File: src/rtl/priority_request_capture.sv
// priority_request_capture: latches request events into a pending set and presents the
// highest-priority (lowest-numbered) pending bit through a valid/ready handshake.
module priority_request_capture #(
    parameter int NUM_REQ     = 4,
    parameter int INDEX_WIDTH = 2,
    parameter bit EDGE_MODE   = 1
) (
    input  logic                   Clock_In,
    input  logic                   Reset_In,
    input  logic                   Enable_In,
    input  logic [NUM_REQ-1:0]     Request_In,
    input  logic                   Ready_In,
    output logic                   Valid_Out,
    output logic [INDEX_WIDTH-1:0] Index_Out,
    output logic [NUM_REQ-1:0]     Pending_Out,
    output logic                   Overflow_Out
);
    typedef enum logic {IDLE, PRESENT} state_t;
    state_t state;
    logic [NUM_REQ-1:0] req_q, accept, clear;
    logic [INDEX_WIDTH-1:0] lowest;

    assign accept = (EDGE_MODE ? Request_In & ~req_q : Request_In) & {NUM_REQ{Enable_In}};
    assign clear  = (Valid_Out && Ready_In) ? NUM_REQ'(1) << Index_Out : '0;

    always_comb begin
        lowest = '0;
        for (int i = NUM_REQ - 1; i >= 0; i--)
            if (Pending_Out[i]) lowest = INDEX_WIDTH'(i);
    end

    // set wins over clear, so a re-request on the bit being retired is kept without overflow
    always_ff @(posedge Clock_In or posedge Reset_In)
        if (Reset_In) begin
            state        <= IDLE;
            req_q        <= '0;
            Pending_Out  <= '0;
            Valid_Out    <= 1'b0;
            Index_Out    <= '0;
            Overflow_Out <= 1'b0;
        end else begin
            req_q        <= Request_In;
            Pending_Out  <= (Pending_Out & ~clear) | accept;
            Overflow_Out <= |(accept & Pending_Out & ~clear);
            if (state == IDLE && |Pending_Out) begin
                state     <= PRESENT;
                Valid_Out <= 1'b1;
                Index_Out <= lowest;
            end else if (state == PRESENT && Ready_In) begin
                state     <= IDLE;
                Valid_Out <= 1'b0;
            end
        end
endmodule

File: config.mk
export PLATFORM = asap7
export DESIGN_NAME = priority_request_capture
export DESIGN_NICKNAME = d
export VERILOG_FILES = /design/src/rtl/priority_request_capture.sv
export SDC_FILE = /design/constraint.sdc
export NUM_CORES = 1
export LEC_CHECK = 0
export ABC_CLOCK_PERIOD_IN_PS = 170
export BUFFER_PORTS_ARGS = -buffer_cell BUFx2_ASAP7_75t_R
export CAP_MARGIN = 10
export CORE_MARGIN = 1
export CORE_UTILIZATION = 45
export CORNER = TC
export CTS_CLUSTER_SIZE = 14
export DETAILED_ROUTE_END_ITERATION = 12
export GPL_TIMING_DRIVEN = 0
export HOLD_SLACK_MARGIN = 2.0
export PLACE_DENSITY_LB_ADDON = 0.3
export SLEW_MARGIN = 20
export SYNTH_ARGS = -nofsm -noshare
export SYNTH_HDL_FRONTEND = slang
export SYNTH_SLANG_ARGS = --single-unit
export TNS_END_PERCENT = 10
File: constraint.sdc
# times in ps, capacitances in fF
create_clock -name Clock_In -period 170 [get_ports Clock_In]
set_input_delay 17 -clock Clock_In [delete_from_list [all_inputs] [get_ports Clock_In]]
set_output_delay 17 -clock Clock_In [all_outputs]
set_load 5 [all_outputs]
Word level (Yosys, flattened, before mapping)

Cells that the tools add are included.
Widths: inputs -> output; s select.

Flip-flop bits (word level): 12
Input port bits: 8
Output and inout port bits: 8
Word-level logic and storage cells: 27

Shift-type cells: 1
Muxes and demuxes: 7
Bitwise operators: 9
Reductions and logical operators: 5

Operators with widths:

| cell                | number |
|---|---|
| $and 4x4->4         | 5 |
| $mux 2              | 4 |
| $not 4->4           | 2 |
| $reduce_or 4->1     | 2 |
| $mux 4              | 1 |
| $or 4x4->4          | 1 |
| $shl 1x2->4 const A | 1 |
| $logic_and 1x1->1   | 2 |
| $mux 1              | 2 |
| $reduce_bool 2->1   | 1 |
| $not 1->1           | 1 |

Logic depth before layout (Yosys ltp)

Gate-level depths: netlist (run 1).

Word-level depth: 6
Gate-level depth with buffers: 4
Gate-level depth less buffers: 4

Worst setup path before layout (run 1)

No wires, ideal clock.

Path type: register to register
From: reg Index_Out[0]
To: reg Overflow_Out
Setup time: 8.5 ps
Arrival: 192.6 ps
Required time: 161.5 ps
Slack: -31.1 ps
Cell stages (with the launch flop): 5
Path buffers: 0
Period minus slack after synthesis: 201.1 ps
Cell sequence: DFFASRHQNx1 INVx3 OR4x1 AND5x1 OR4x1

Cells in the longest elaborated chain, start to end: 5

RTL lines:

| item                   | line | source |
|---|---|---|
| start, declared        | 14   | `output logic [INDEX_WIDTH-1:0] Index_Out,` |
| start signal, assigned | 48   | `Index_Out <= lowest;` |
| $shl 1x2->4            | 24   | `assign clear = (Valid_Out && Ready_In) ? NUM_REQ'(1) << Index_Out : '0;` |
| $mux 4                 | 24   |  |
| $not 4->4              | 44   | `Overflow_Out <= \|(accept & Pending_Out & ~clear);` |
| $and 4x4->4            | 44   |  |
| $reduce_or 4->1        | 44   |  |
| end signal, assigned   | 44   |  |
| end, declared          | 16   | `output logic Overflow_Out` |

Every way passes these cells.
A chain may end at the register's enable or synchronous reset.

Final worst setup path (run 1)

Ends and elaborated chain as after synthesis.

==> results_dict.tcl, run 1 <==
set metrics [dict create \
    seq_power_share 0.342 \
    postSynthAreaPerCell_um2 0.169 \
    cp_slowest_stage_delay_ps 79 \
    worst_slew_pin_slew_ps 100 \
    setup_viol 7 \
    viasPerCell 5.57 \
    cp_num_cells 4 \
    seq_area_frac_synth 0.597 \
    fp.dieArea_um2 37.4 \
    reg2reg_from "Index_Out[0]$_DFFE_PP0P_" \
    num_antenna_cells 0 \
    cap_violations 0 \
    use_m4 0.0319 \
    ys_types 14 \
    syn_inst 45 \
    synth_area_um2 7.63 \
    seqCellArea_um2 4.55 \
    drt-m2-wl_um 48 \
    slew_headroom 0.687 \
    grt_use_m3 0.121 \
    drc 0 \
    wirelength_um 162 \
    vias 657 \
    io_pins 16 \
    reg2reg_to "Overflow_Out$_DFF_PP0_" \
    dieHeight_um 6.12 \
    gp_congestion 0.481 \
    htreeDepth 1 \
    fin_crit_sh 1.16 \
    port_buffers 15 \
    clock-root-buffer "BUFx2" \
    fp.dieW_um 6.12 \
    cpMostUsedCell "OR4x1" \
    p_int_w 0.000249 \
    power_density_nw_per_um2 33700 \
    clk_latency_ps 41 \
    critPathBufInv 1 \
    path_cells "INVx3 > OR4x1 > AND5x1 > OR4x1" \
    m4_length_um 19 \
    switchingPower_w 0.000158 \
    combPwrFrac 0.496 \
    total_power_w 0.000407 \
    crit_family "simple AND/OR/NAND/NOR gates" \
    multi_input_area_um2 2.39 \
    crit_start "Index_Out[0]$_DFFE_PP0P_" \
    clkSlewWorstSetupHoldPaths_ps 23 \
    m2_usage 0.112 \
    violations "negative setup slack" \
    endpoint_kind "flop" \
    m3_length_um 83 \
    endpoint "Overflow_Out$_DFF_PP0_" \
    fin_ws_ps -26.6 \
    critPathRequiredTime_ps 206 \
    fin_setup_tns_ps -59.3 \
    hold_class "primary input to flop" \
    dp_hpwl_um 109 \
    ff2ff_setup_slack_ps -27 \
    ant_nets 0 \
    irDropWorstVdd_mv 8.79 \
    area_growth_pct 58.7 \
    dpl.cell_count 99 \
    clock_sinks 12 \
    yosys_warnings 1 \
    fp-row-count 14 \
    cp_max_fo 5 \
    grt_busiest_layer "M3" \
    yosys_register_bits 12 \
    grt_pass1_wl_um 269 \
    fmax_mhz 5090 \
    grt_pass1_vias 660 \
    avgRoutedWirePerCell_um 1.37 \
    clock_skew_ps 2.46 \
    cts_tree "built" \
    start_util 0.498 \
    hold_slack_ps 7.33 \
    reg2reg_depth 4 \
    nets 99 \
    drive_above_1_share 0.500 \
    core_um2 15.3 \
    cts_buffer_depth 2 \
    fin_cells 118 \
    slowest_stage "DFFASRHQNx1" \
    finalHoldViolations 0 \
    rsz0062_at_grt "true" \
    track_usage 0.0603 \
    period_needed_ps 197 \
    status "complete, but fails checks" \
    dr.pass1.iters 2 \
    swShare 0.388 \
    drt_first_iter_violations 9 \
    start_kind "flop" \
    cp.arrival_ps 233 \
    overflow 0 \
    grt_start_max_net_pins 13 \
    fillers 82 \
    final-max-slew-violation-count 0 \
    cts_inserted_buffers 3 \
    critPathKind "flop to flop" \
    power_frac_clock 0.161 \
    p_leak_nw 8.18 \
]
[flip-flops by register name, summed over array words and instances (netlist names)]
signal / flops
Overflow_Out: 1
Pending_Out: 4
req_q: 4
Index_Out: 2
state: 1
[worst min-delay path by stage]
| stage | from | end | cells after the start |
|---|---|---|---|
| floorplan | Request_In[0] | req_q[0]$_DFF_PP0_ | 0 |
| global placement | Request_In[1] | req_q[1]$_DFF_PP0_ | 1 |
| detailed placement | Request_In[3] | req_q[3]$_DFF_PP0_ | 1 |
| CTS | Enable_In | Pending_Out[2]$_DFF_PP0_ | 2 |
| global route | Enable_In | Pending_Out[2]$_DFF_PP0_ | 2 |
| finish | Enable_In | Pending_Out[2]$_DFF_PP0_ | 2 |
[repair_timing]
action | 4_1_cts | 5_1_grt
setup buffers | 2 | 2
setup endpoints to repair | 8 | 13
hold buffers | 11 | 0
pin swaps | 8 | 5
gates resized for setup | 18 | 7
hold endpoints to repair | 19 | 0
[placed cells by master, fill, tap and decap left out, types with 2 or more instances in the layout]
cell type	count
BUFx2	22
DFFASRHQNx1	12
TIEHIx1	12
BUFx6f	7
AND5x1	5
OR4x1	5
BUFx3	5
INVx2	4
AO32x1	4
INVx3	3
INVx1	3
OA21x2	2
[layout make-up]
cell class	count	area share
tap	28	0.0675
sequential	12	0.376
timing repair buffer	30	0.223
multi-input combinational	21	0.198
clock buffer	4	0.0325
buffer	1	0.0120
inverter	10	0.0482
tie	12	0.0434
[kinds of logic after synthesis]
logic type,after synthesis,synth area share
flops,12,0.597
simple gates,11,0.155
buf+inv,11,0.0841
compound gates,10,0.159
other cells,1,0.00574
[synthesized netlist by cell type, drive strengths merged]
library cell | instances | area, um2
OA21 | 2 | 0.204
AND2 | 1 | 0.0875
AND5 | 5 | 0.583
AOI21 | 1 | 0.117
BUF | 1 | 0.146
AO32 | 4 | 0.467
OR4 | 5 | 0.510
AO22 | 1 | 0.131
INV | 10 | 0.496
DFFASRHQN | 12 | 4.55
AOI221 | 1 | 0.204
TIEHI | 1 | 0.0437
AO21 | 1 | 0.0875
[power by group through the flow]
stage          sequential [W]   clock, W  combinational, W
4_1_cts              0.000138  0.0000663          0.000181
2_1_floorplan        0.000136          0          0.000110
6_report             0.000139  0.0000657          0.000202
3_3_place_gp         0.000138          0          0.000146
5_1_grt              0.000141  0.0000711          0.000209
3_5_place_dp         0.000139          0          0.000148
[stage by stage]
| step | setup WS, ps | util | instance area (um2) |
|---|---|---|---|
| 4_1_cts | -25.9 | 0.769 | 11.8 |
| 5_1_grt | -30.2 | 0.790 | 12.1 |
| 2_1_floorplan | -28.5 | - | 8.11 |
| 3_3_place_gp | -28.1 | 0.654 | 10.0 |
| 3_5_place_dp | -25.8 | 0.654 | 10.0 |
| 6_report | -26.6 | 0.790 | 12.1 |
[routing by layer]
layer | up-vias | share of wire
M7 | - | 0
M2 | 351 | 0.30
M1 | 246 | -
M4 | 12 | 0.12
M5 | 0 | 0.062
M6 | 0 | 0
M3 | 48 | 0.51
No activity file was read; power rests on OpenSTA's default activity.
==> inputs of run 2 (changes only) <==
--- a/config.mk
+++ b/config.mk
@@ -11,7 +11,8 @@
 export CORE_MARGIN = 1
 export CORE_UTILIZATION = 45
 export CORNER = TC
-export CTS_CLUSTER_SIZE = 14
+export CTS_BUF_LIST = BUFx16f_ASAP7_75t_R
+export CTS_CLUSTER_SIZE = 10
 export DETAILED_ROUTE_END_ITERATION = 12
 export GPL_TIMING_DRIVEN = 0
 export HOLD_SLACK_MARGIN = 2.0
==> results_dict.tcl, run 2 (synthesized netlist as in run 1, its figures left out) <==
set metrics [dict create \
    gp_congestion 0.481 \
    worst_slew_pin_slew_ps 101 \
    combPwrFrac 0.375 \
    top_regs "Pending_Out (4), req_q (4), Index_Out (2)" \
    critPathRequiredTime_ps 199 \
    critPathKind "flop to flop" \
    grt_pass1_wl_um 274 \
    port_buffers 15 \
    fmax_mhz 5140 \
    switchingPower_w 0.000166 \
    total_power_w 0.000485 \
    core_um2 15.3 \
    area_growth_pct 58.7 \
    place_area_um2 10.0 \
    overflow 0 \
    cts_buffer_depth 2 \
    start_kind "flop" \
    grt_pass1_vias 641 \
    clock_skew_ps 1.15 \
    final-max-slew-violation-count 0 \
    violations "negative setup slack" \
    drc 0 \
    clock-root-buffer "BUFx16f" \
    drive_above_1_share 0.452 \
    vias 630 \
    cts_tree "built" \
    htreeDepth 1 \
    ant_nets 0 \
    start_util 0.498 \
    track_usage 0.0626 \
    fin_ws_ps -24.4 \
    grt_start_max_net_pins 13 \
    hold_slack_ps 4.30 \
    final_common_cell "BUFx2" \
    power_frac_clock 0.336 \
    avgRoutedWirePerCell_um 1.50 \
    viasPerCell 5.63 \
    fin_area_um2 12.1 \
    dp_hpwl_um 109 \
    num_antenna_cells 0 \
    dpl.cell_count 99 \
    fp.dieW_um 6.12 \
    nets 93 \
    clkSlewWorstSetupHoldPaths_ps 9 \
    seq_power_share 0.288 \
    period_needed_ps 194 \
    cp_max_fo 5 \
    slew_headroom 0.685 \
    irDropWorstVdd_mv 13.8 \
    hold_class "primary input to flop" \
    final_cell_mix "BUFx2 (16), DFFASRHQNx1 (12), TIEHIx1 (12)" \
    p_int_w 0.000319 \
    fp.dieArea_um2 37.4 \
    dr.pass1.iters 2 \
    io_pins 16 \
    power_density_nw_per_um2 40100 \
    endpoint_kind "flop" \
    clock_sinks 12 \
    finalHoldViolations 0 \
    clk_latency_ps 35 \
    fp-row-count 14 \
    p_leak_nw 8.58 \
    dieHeight_um 6.12 \
    setup_viol 4 \
    drt_first_iter_violations 16 \
    fin_cells 112 \
    place_ws_ps -25.8 \
    fin_crit_sh 1.14 \
    cp.arrival_ps 223 \
    cap_violations 0 \
    swShare 0.343 \
    cts_inserted_buffers 3 \
    rsz0062_at_grt "true" \
    wirelength_um 168 \
    status "complete, but fails checks" \
]
## run 2: repair_timing
item,4_1_cts,5_1_grt
pin swaps,8,4
hold buffers,5,0
resized for setup,11,5
setup buffers,4,0
endpoints found under the hold margin,5,0
gates cloned,0,0
setup endpoints to repair,5,9
## run 2: metal layers
layer | track usage | vias to the layer above | wire length (um)
M7 | 0 | - | 0
M6 | 0 | 0 | 0
M5 | 0.0328 | 0 | 9
M4 | 0.0354 | 12 | 17
M3 | 0.126 | 49 | 85
M2 | 0.115 | 335 | 55
M1 | - | 234 | -
## run 2: path summary, 6_finish.rpt
| check | startpoint | endpoint | slack [ps] | depth (start not counted) |
|---|---|---|---|---|
| min in group asynchronous | Reset_In | Pending_Out[3]$_DFF_PP0_ | 4 | 2 |
| hold / removal | Request_In[3] | req_q[3]$_DFF_PP0_ | 4 | 2 |
| hold reg to reg | req_q[1]$_DFF_PP0_ | Pending_Out[1]$_DFF_PP0_ | 70 | 1 |
| setup reg to reg | Index_Out[0]$_DFFE_PP0P_ | Overflow_Out$_DFF_PP0_ | -24 | 4 |
| max in group asynchronous | Reset_In | Pending_Out[2]$_DFF_PP0_ | 144 | 2 |
| setup / recovery | Index_Out[0]$_DFFE_PP0P_ | Overflow_Out$_DFF_PP0_ | -24 | 4 |
## run 2: final cells by class
class / instances / area, um2
Clock buffer: 3 / 0.962
Inverter: 10 / 0.583
Buffer: 1 / 0.146
Clock inverter: 1 / 0.0583
Multi-Input combinational cell: 21 / 2.39
Tie cell: 12 / 0.525
Tap cell: 28 / 0.816
Sequential cell: 12 / 4.55
Fill cell: 76 / 3.21
Timing Repair Buffer: 24 / 2.07
## run 2: metrics by stage
stage	setup TNS, ps	utilization
2_1_floorplan	-40.2	-
3_3_place_gp	-28.1	0.654
3_5_place_dp	-25.8	0.654
4_1_cts	-40.2	0.785
5_1_grt	-68.8	0.790
6_report	-45.7	0.790
## run 2: critical path: stages (launching register included)
cell and delay [ps]:
DFFASRHQNx1 74, INVx3 14, OR4x1 39, AND5x1 24, OR4x1 37
## run 2: power groups by stage
stage / clock [W] / sequential, W / combinational [W]
2_1_floorplan: 0 / 0.000136 / 0.000110
3_3_place_gp: 0 / 0.000138 / 0.000146
3_5_place_dp: 0 / 0.000139 / 0.000148
4_1_cts: 0.000164 / 0.000138 / 0.000178
5_1_grt: 0.000168 / 0.000142 / 0.000188
6_report: 0.000163 / 0.000140 / 0.000182
==> inputs of run 3 (changes only) <==
--- a/config.mk
+++ b/config.mk
@@ -5,11 +5,12 @@
 export SDC_FILE = /design/constraint.sdc
 export NUM_CORES = 1
 export LEC_CHECK = 0
+export ABC_AREA = 1
 export ABC_CLOCK_PERIOD_IN_PS = 170
 export BUFFER_PORTS_ARGS = -buffer_cell BUFx2_ASAP7_75t_R
 export CAP_MARGIN = 10
 export CORE_MARGIN = 1
-export CORE_UTILIZATION = 45
+export CORE_UTILIZATION = 47
 export CORNER = TC
 export CTS_BUF_LIST = BUFx16f_ASAP7_75t_R
 export CTS_CLUSTER_SIZE = 10
==> results_dict.tcl, run 3 <==
set metrics [dict create \
    status "complete, but fails checks" \
    violations "negative setup slack" \
    postSynthAreaPerCell_um2 0.154 \
    port_buffers 14 \
    dpl.cell_count 112 \
    drive_above_1_share 0.394 \
    reg2reg_to "Overflow_Out$_DFF_PP0_" \
    critPathRequiredTime_ps 186 \
    dr.pass1.iters 2 \
    start_kind "flop" \
    cts_tree "built" \
    finalHoldViolations 0 \
    irDropWorstVdd_mv 14.6 \
    synth_top_area_cell "DFFASRHQNx1" \
    track_usage 0.0544 \
    netlist.area_leader.share 0.517 \
    clkSlewWorstSetupHoldPaths_ps 8 \
    dp_hpwl_um 115 \
    cts_inserted_buffers 3 \
    fmax_mhz 5240 \
    grt_start_max_net_pins 13 \
    ys_types 15 \
    seq_area_frac_synth 0.517 \
    top_regs "Pending_Out (4), req_q (4), Index_Out (2)" \
    htreeDepth 1 \
    fin_cells 124 \
    vias 586 \
    core_um2 17.3 \
    grt_pass1_vias 640 \
    fin_crit_sh 1.12 \
    area_growth_pct 46.9 \
    yosys-top-cells-count "DFFASRHQNx1 (12), NAND2x1 (12), NOR2x1 (7)" \
    start_util 0.509 \
    cap_violations 0 \
    fin_ws_ps -20.7 \
    drc 0 \
    wirelength_um 153 \
    setup_viol 5 \
    final_cell_mix "BUFx2 (14), DFFASRHQNx1 (12), TIEHIx1 (12), NAND2x1 (12), BUFx3 (9)" \
    clock-root-buffer "BUFx16f" \
    viasPerCell 4.73 \
    period_needed_ps 191 \
    ant_nets 0 \
    rsz0062_at_grt "true" \
    endpoint_kind "flop" \
    fp.dieW_um 6.33 \
    cp_max_fo 4 \
    overflow 0 \
    cp.arrival_ps 207 \
    nets 103 \
    worst_slew_pin_slew_ps 101 \
    synth_flop_cell "DFFASRHQNx1" \
    ff2ff_setup_slack_ps -21 \
    endpoint "Overflow_Out$_DFF_PP0_" \
    avgRoutedWirePerCell_um 1.23 \
    grt_pass1_wl_um 270 \
    synthTopCellsByArea "DFFASRHQNx1 (52%), NAND2x1 (12%), NAND3x1 (7.3%)" \
    drt_first_iter_violations 1 \
    synth_area_um2 8.79 \
    async_reset_ff_frac 1.00 \
    reg2reg_from "Index_Out[1]$_DFFE_PP0P_" \
    final-max-slew-violation-count 0 \
    fp-row-count 15 \
    syn_inst 57 \
    dieHeight_um 6.33 \
    fp.dieArea_um2 40.0 \
    num_antenna_cells 0 \
    crit_start "Index_Out[1]$_DFFE_PP0P_" \
    final_common_cell "BUFx2" \
    clk_latency_ps 35 \
    yosys_register_bits 12 \
    gp_congestion 0.491 \
    fin_setup_tns_ps -50.2 \
    clock_skew_ps 1.11 \
    cts_buffer_depth 2 \
    total_power_w 0.000562 \
    reg2reg_depth 6 \
    power_density_nw_per_um2 43500 \
    hold_class "primary input to flop" \
    yosys_warnings 1 \
    p_leak_nw 8.64 \
    clock_sinks 12 \
    slew_headroom 0.683 \
    io_pins 16 \
    critPathKind "flop to flop" \
]
run 3: changes by cell type after synthesis, sizes merged:
cell    previous run  this run
AND2               1         0
AOI221             1         0
AOI22              0         1
NAND3              0         4
AND5               5         0
OA21               2         1
AO21               1         2
NAND2              0        14
OR4                5         0
INV               10         9
AO32               4         0
NOR2               0         7
OAI21              0         4
AO22               1         0
run 3: repair_timing:
item / 4_1_cts / 5_1_grt
resized for setup: 2 / 4
setup endpoints to repair: 6 / 9
endpoints found under the hold margin: 4 / 0
setup buffers: 3 / 1
hold buffers: 4 / 0
pin swaps: 1 / 3
run 3: where the power goes:
group	switching, W	leakage, nW	internal (W)
sequential	0.0000325	2.18	0.000120
combinational	0.000152	4.87	0.0000946
clock	0.0000394	1.59	0.000123
total	0.000224	8.64	0.000338
run 3: how the worst min path moves through the flow:
stage                        startpoint            endpoint  depth (start not counted)
after floorplan           Request_In[0]  req_q[0]$_DFF_PP0_                          0
after global placement    Request_In[1]  req_q[1]$_DFF_PP0_                          1
after detailed placement  Request_In[1]  req_q[1]$_DFF_PP0_                          1
after CTS                 Request_In[3]  req_q[3]$_DFF_PP0_                          2
after global routing      Request_In[2]  req_q[2]$_DFF_PP0_                          2
final                     Request_In[0]  req_q[0]$_DFF_PP0_                          2
run 3: kinds of logic after synthesis:
group	synth area share
flip-flops	0.517
other	0.00498
buffers and inverters	0.0680
AO/OA/AOI/OAI	0.114
AND/OR/NAND/NOR	0.295
run 3: per-layer routing:
metal | share of wire | track usage | up-vias | wire length [um]
M4 | 0.092 | 0.0258 | 10 | 14
M6 | 0 | 0 | 0 | 0
M7 | 0 | 0 | - | 0
M2 | 0.33 | 0.0982 | 312 | 50
M5 | 0.052 | 0.0337 | 0 | 8
M1 | - | - | 235 | -
M3 | 0.52 | 0.110 | 29 | 80
run 3: area by class of cell:
cell class	count	area (um2)
timing repair buffer	22	1.74
inverter	9	0.539
fill	91	4.36
clock inverter	1	0.0583
buffer	1	0.0729
clock buffer	3	0.962
tap	30	0.875
sequential	12	4.55
multi-input combinational	34	3.60
tie	12	0.525
run 3: per-stage QoR:
stage | utilization | hold WS (ps) | worst slack, ps | instance area (um2)
2_1_floorplan | - | 6.62 | -30.8 | 9.27
3_3_place_gp | 0.646 | 24.9 | -29.0 | 11.2
3_5_place_dp | 0.646 | 24.9 | -30.5 | 11.2
4_1_cts | 0.739 | 3.78 | -18.7 | 12.8
5_1_grt | 0.748 | 3.62 | -25.3 | 12.9
6_report | 0.748 | 4.36 | -20.7 | 12.9
run 3: critical path, stage by stage (launching register included):
cell	delay (ps)
DFFASRHQNx1	74
INVx2	18
NAND2x1	15
OAI21x1	17
NOR2x1	15
NOR2x1	16
NAND2x2	14
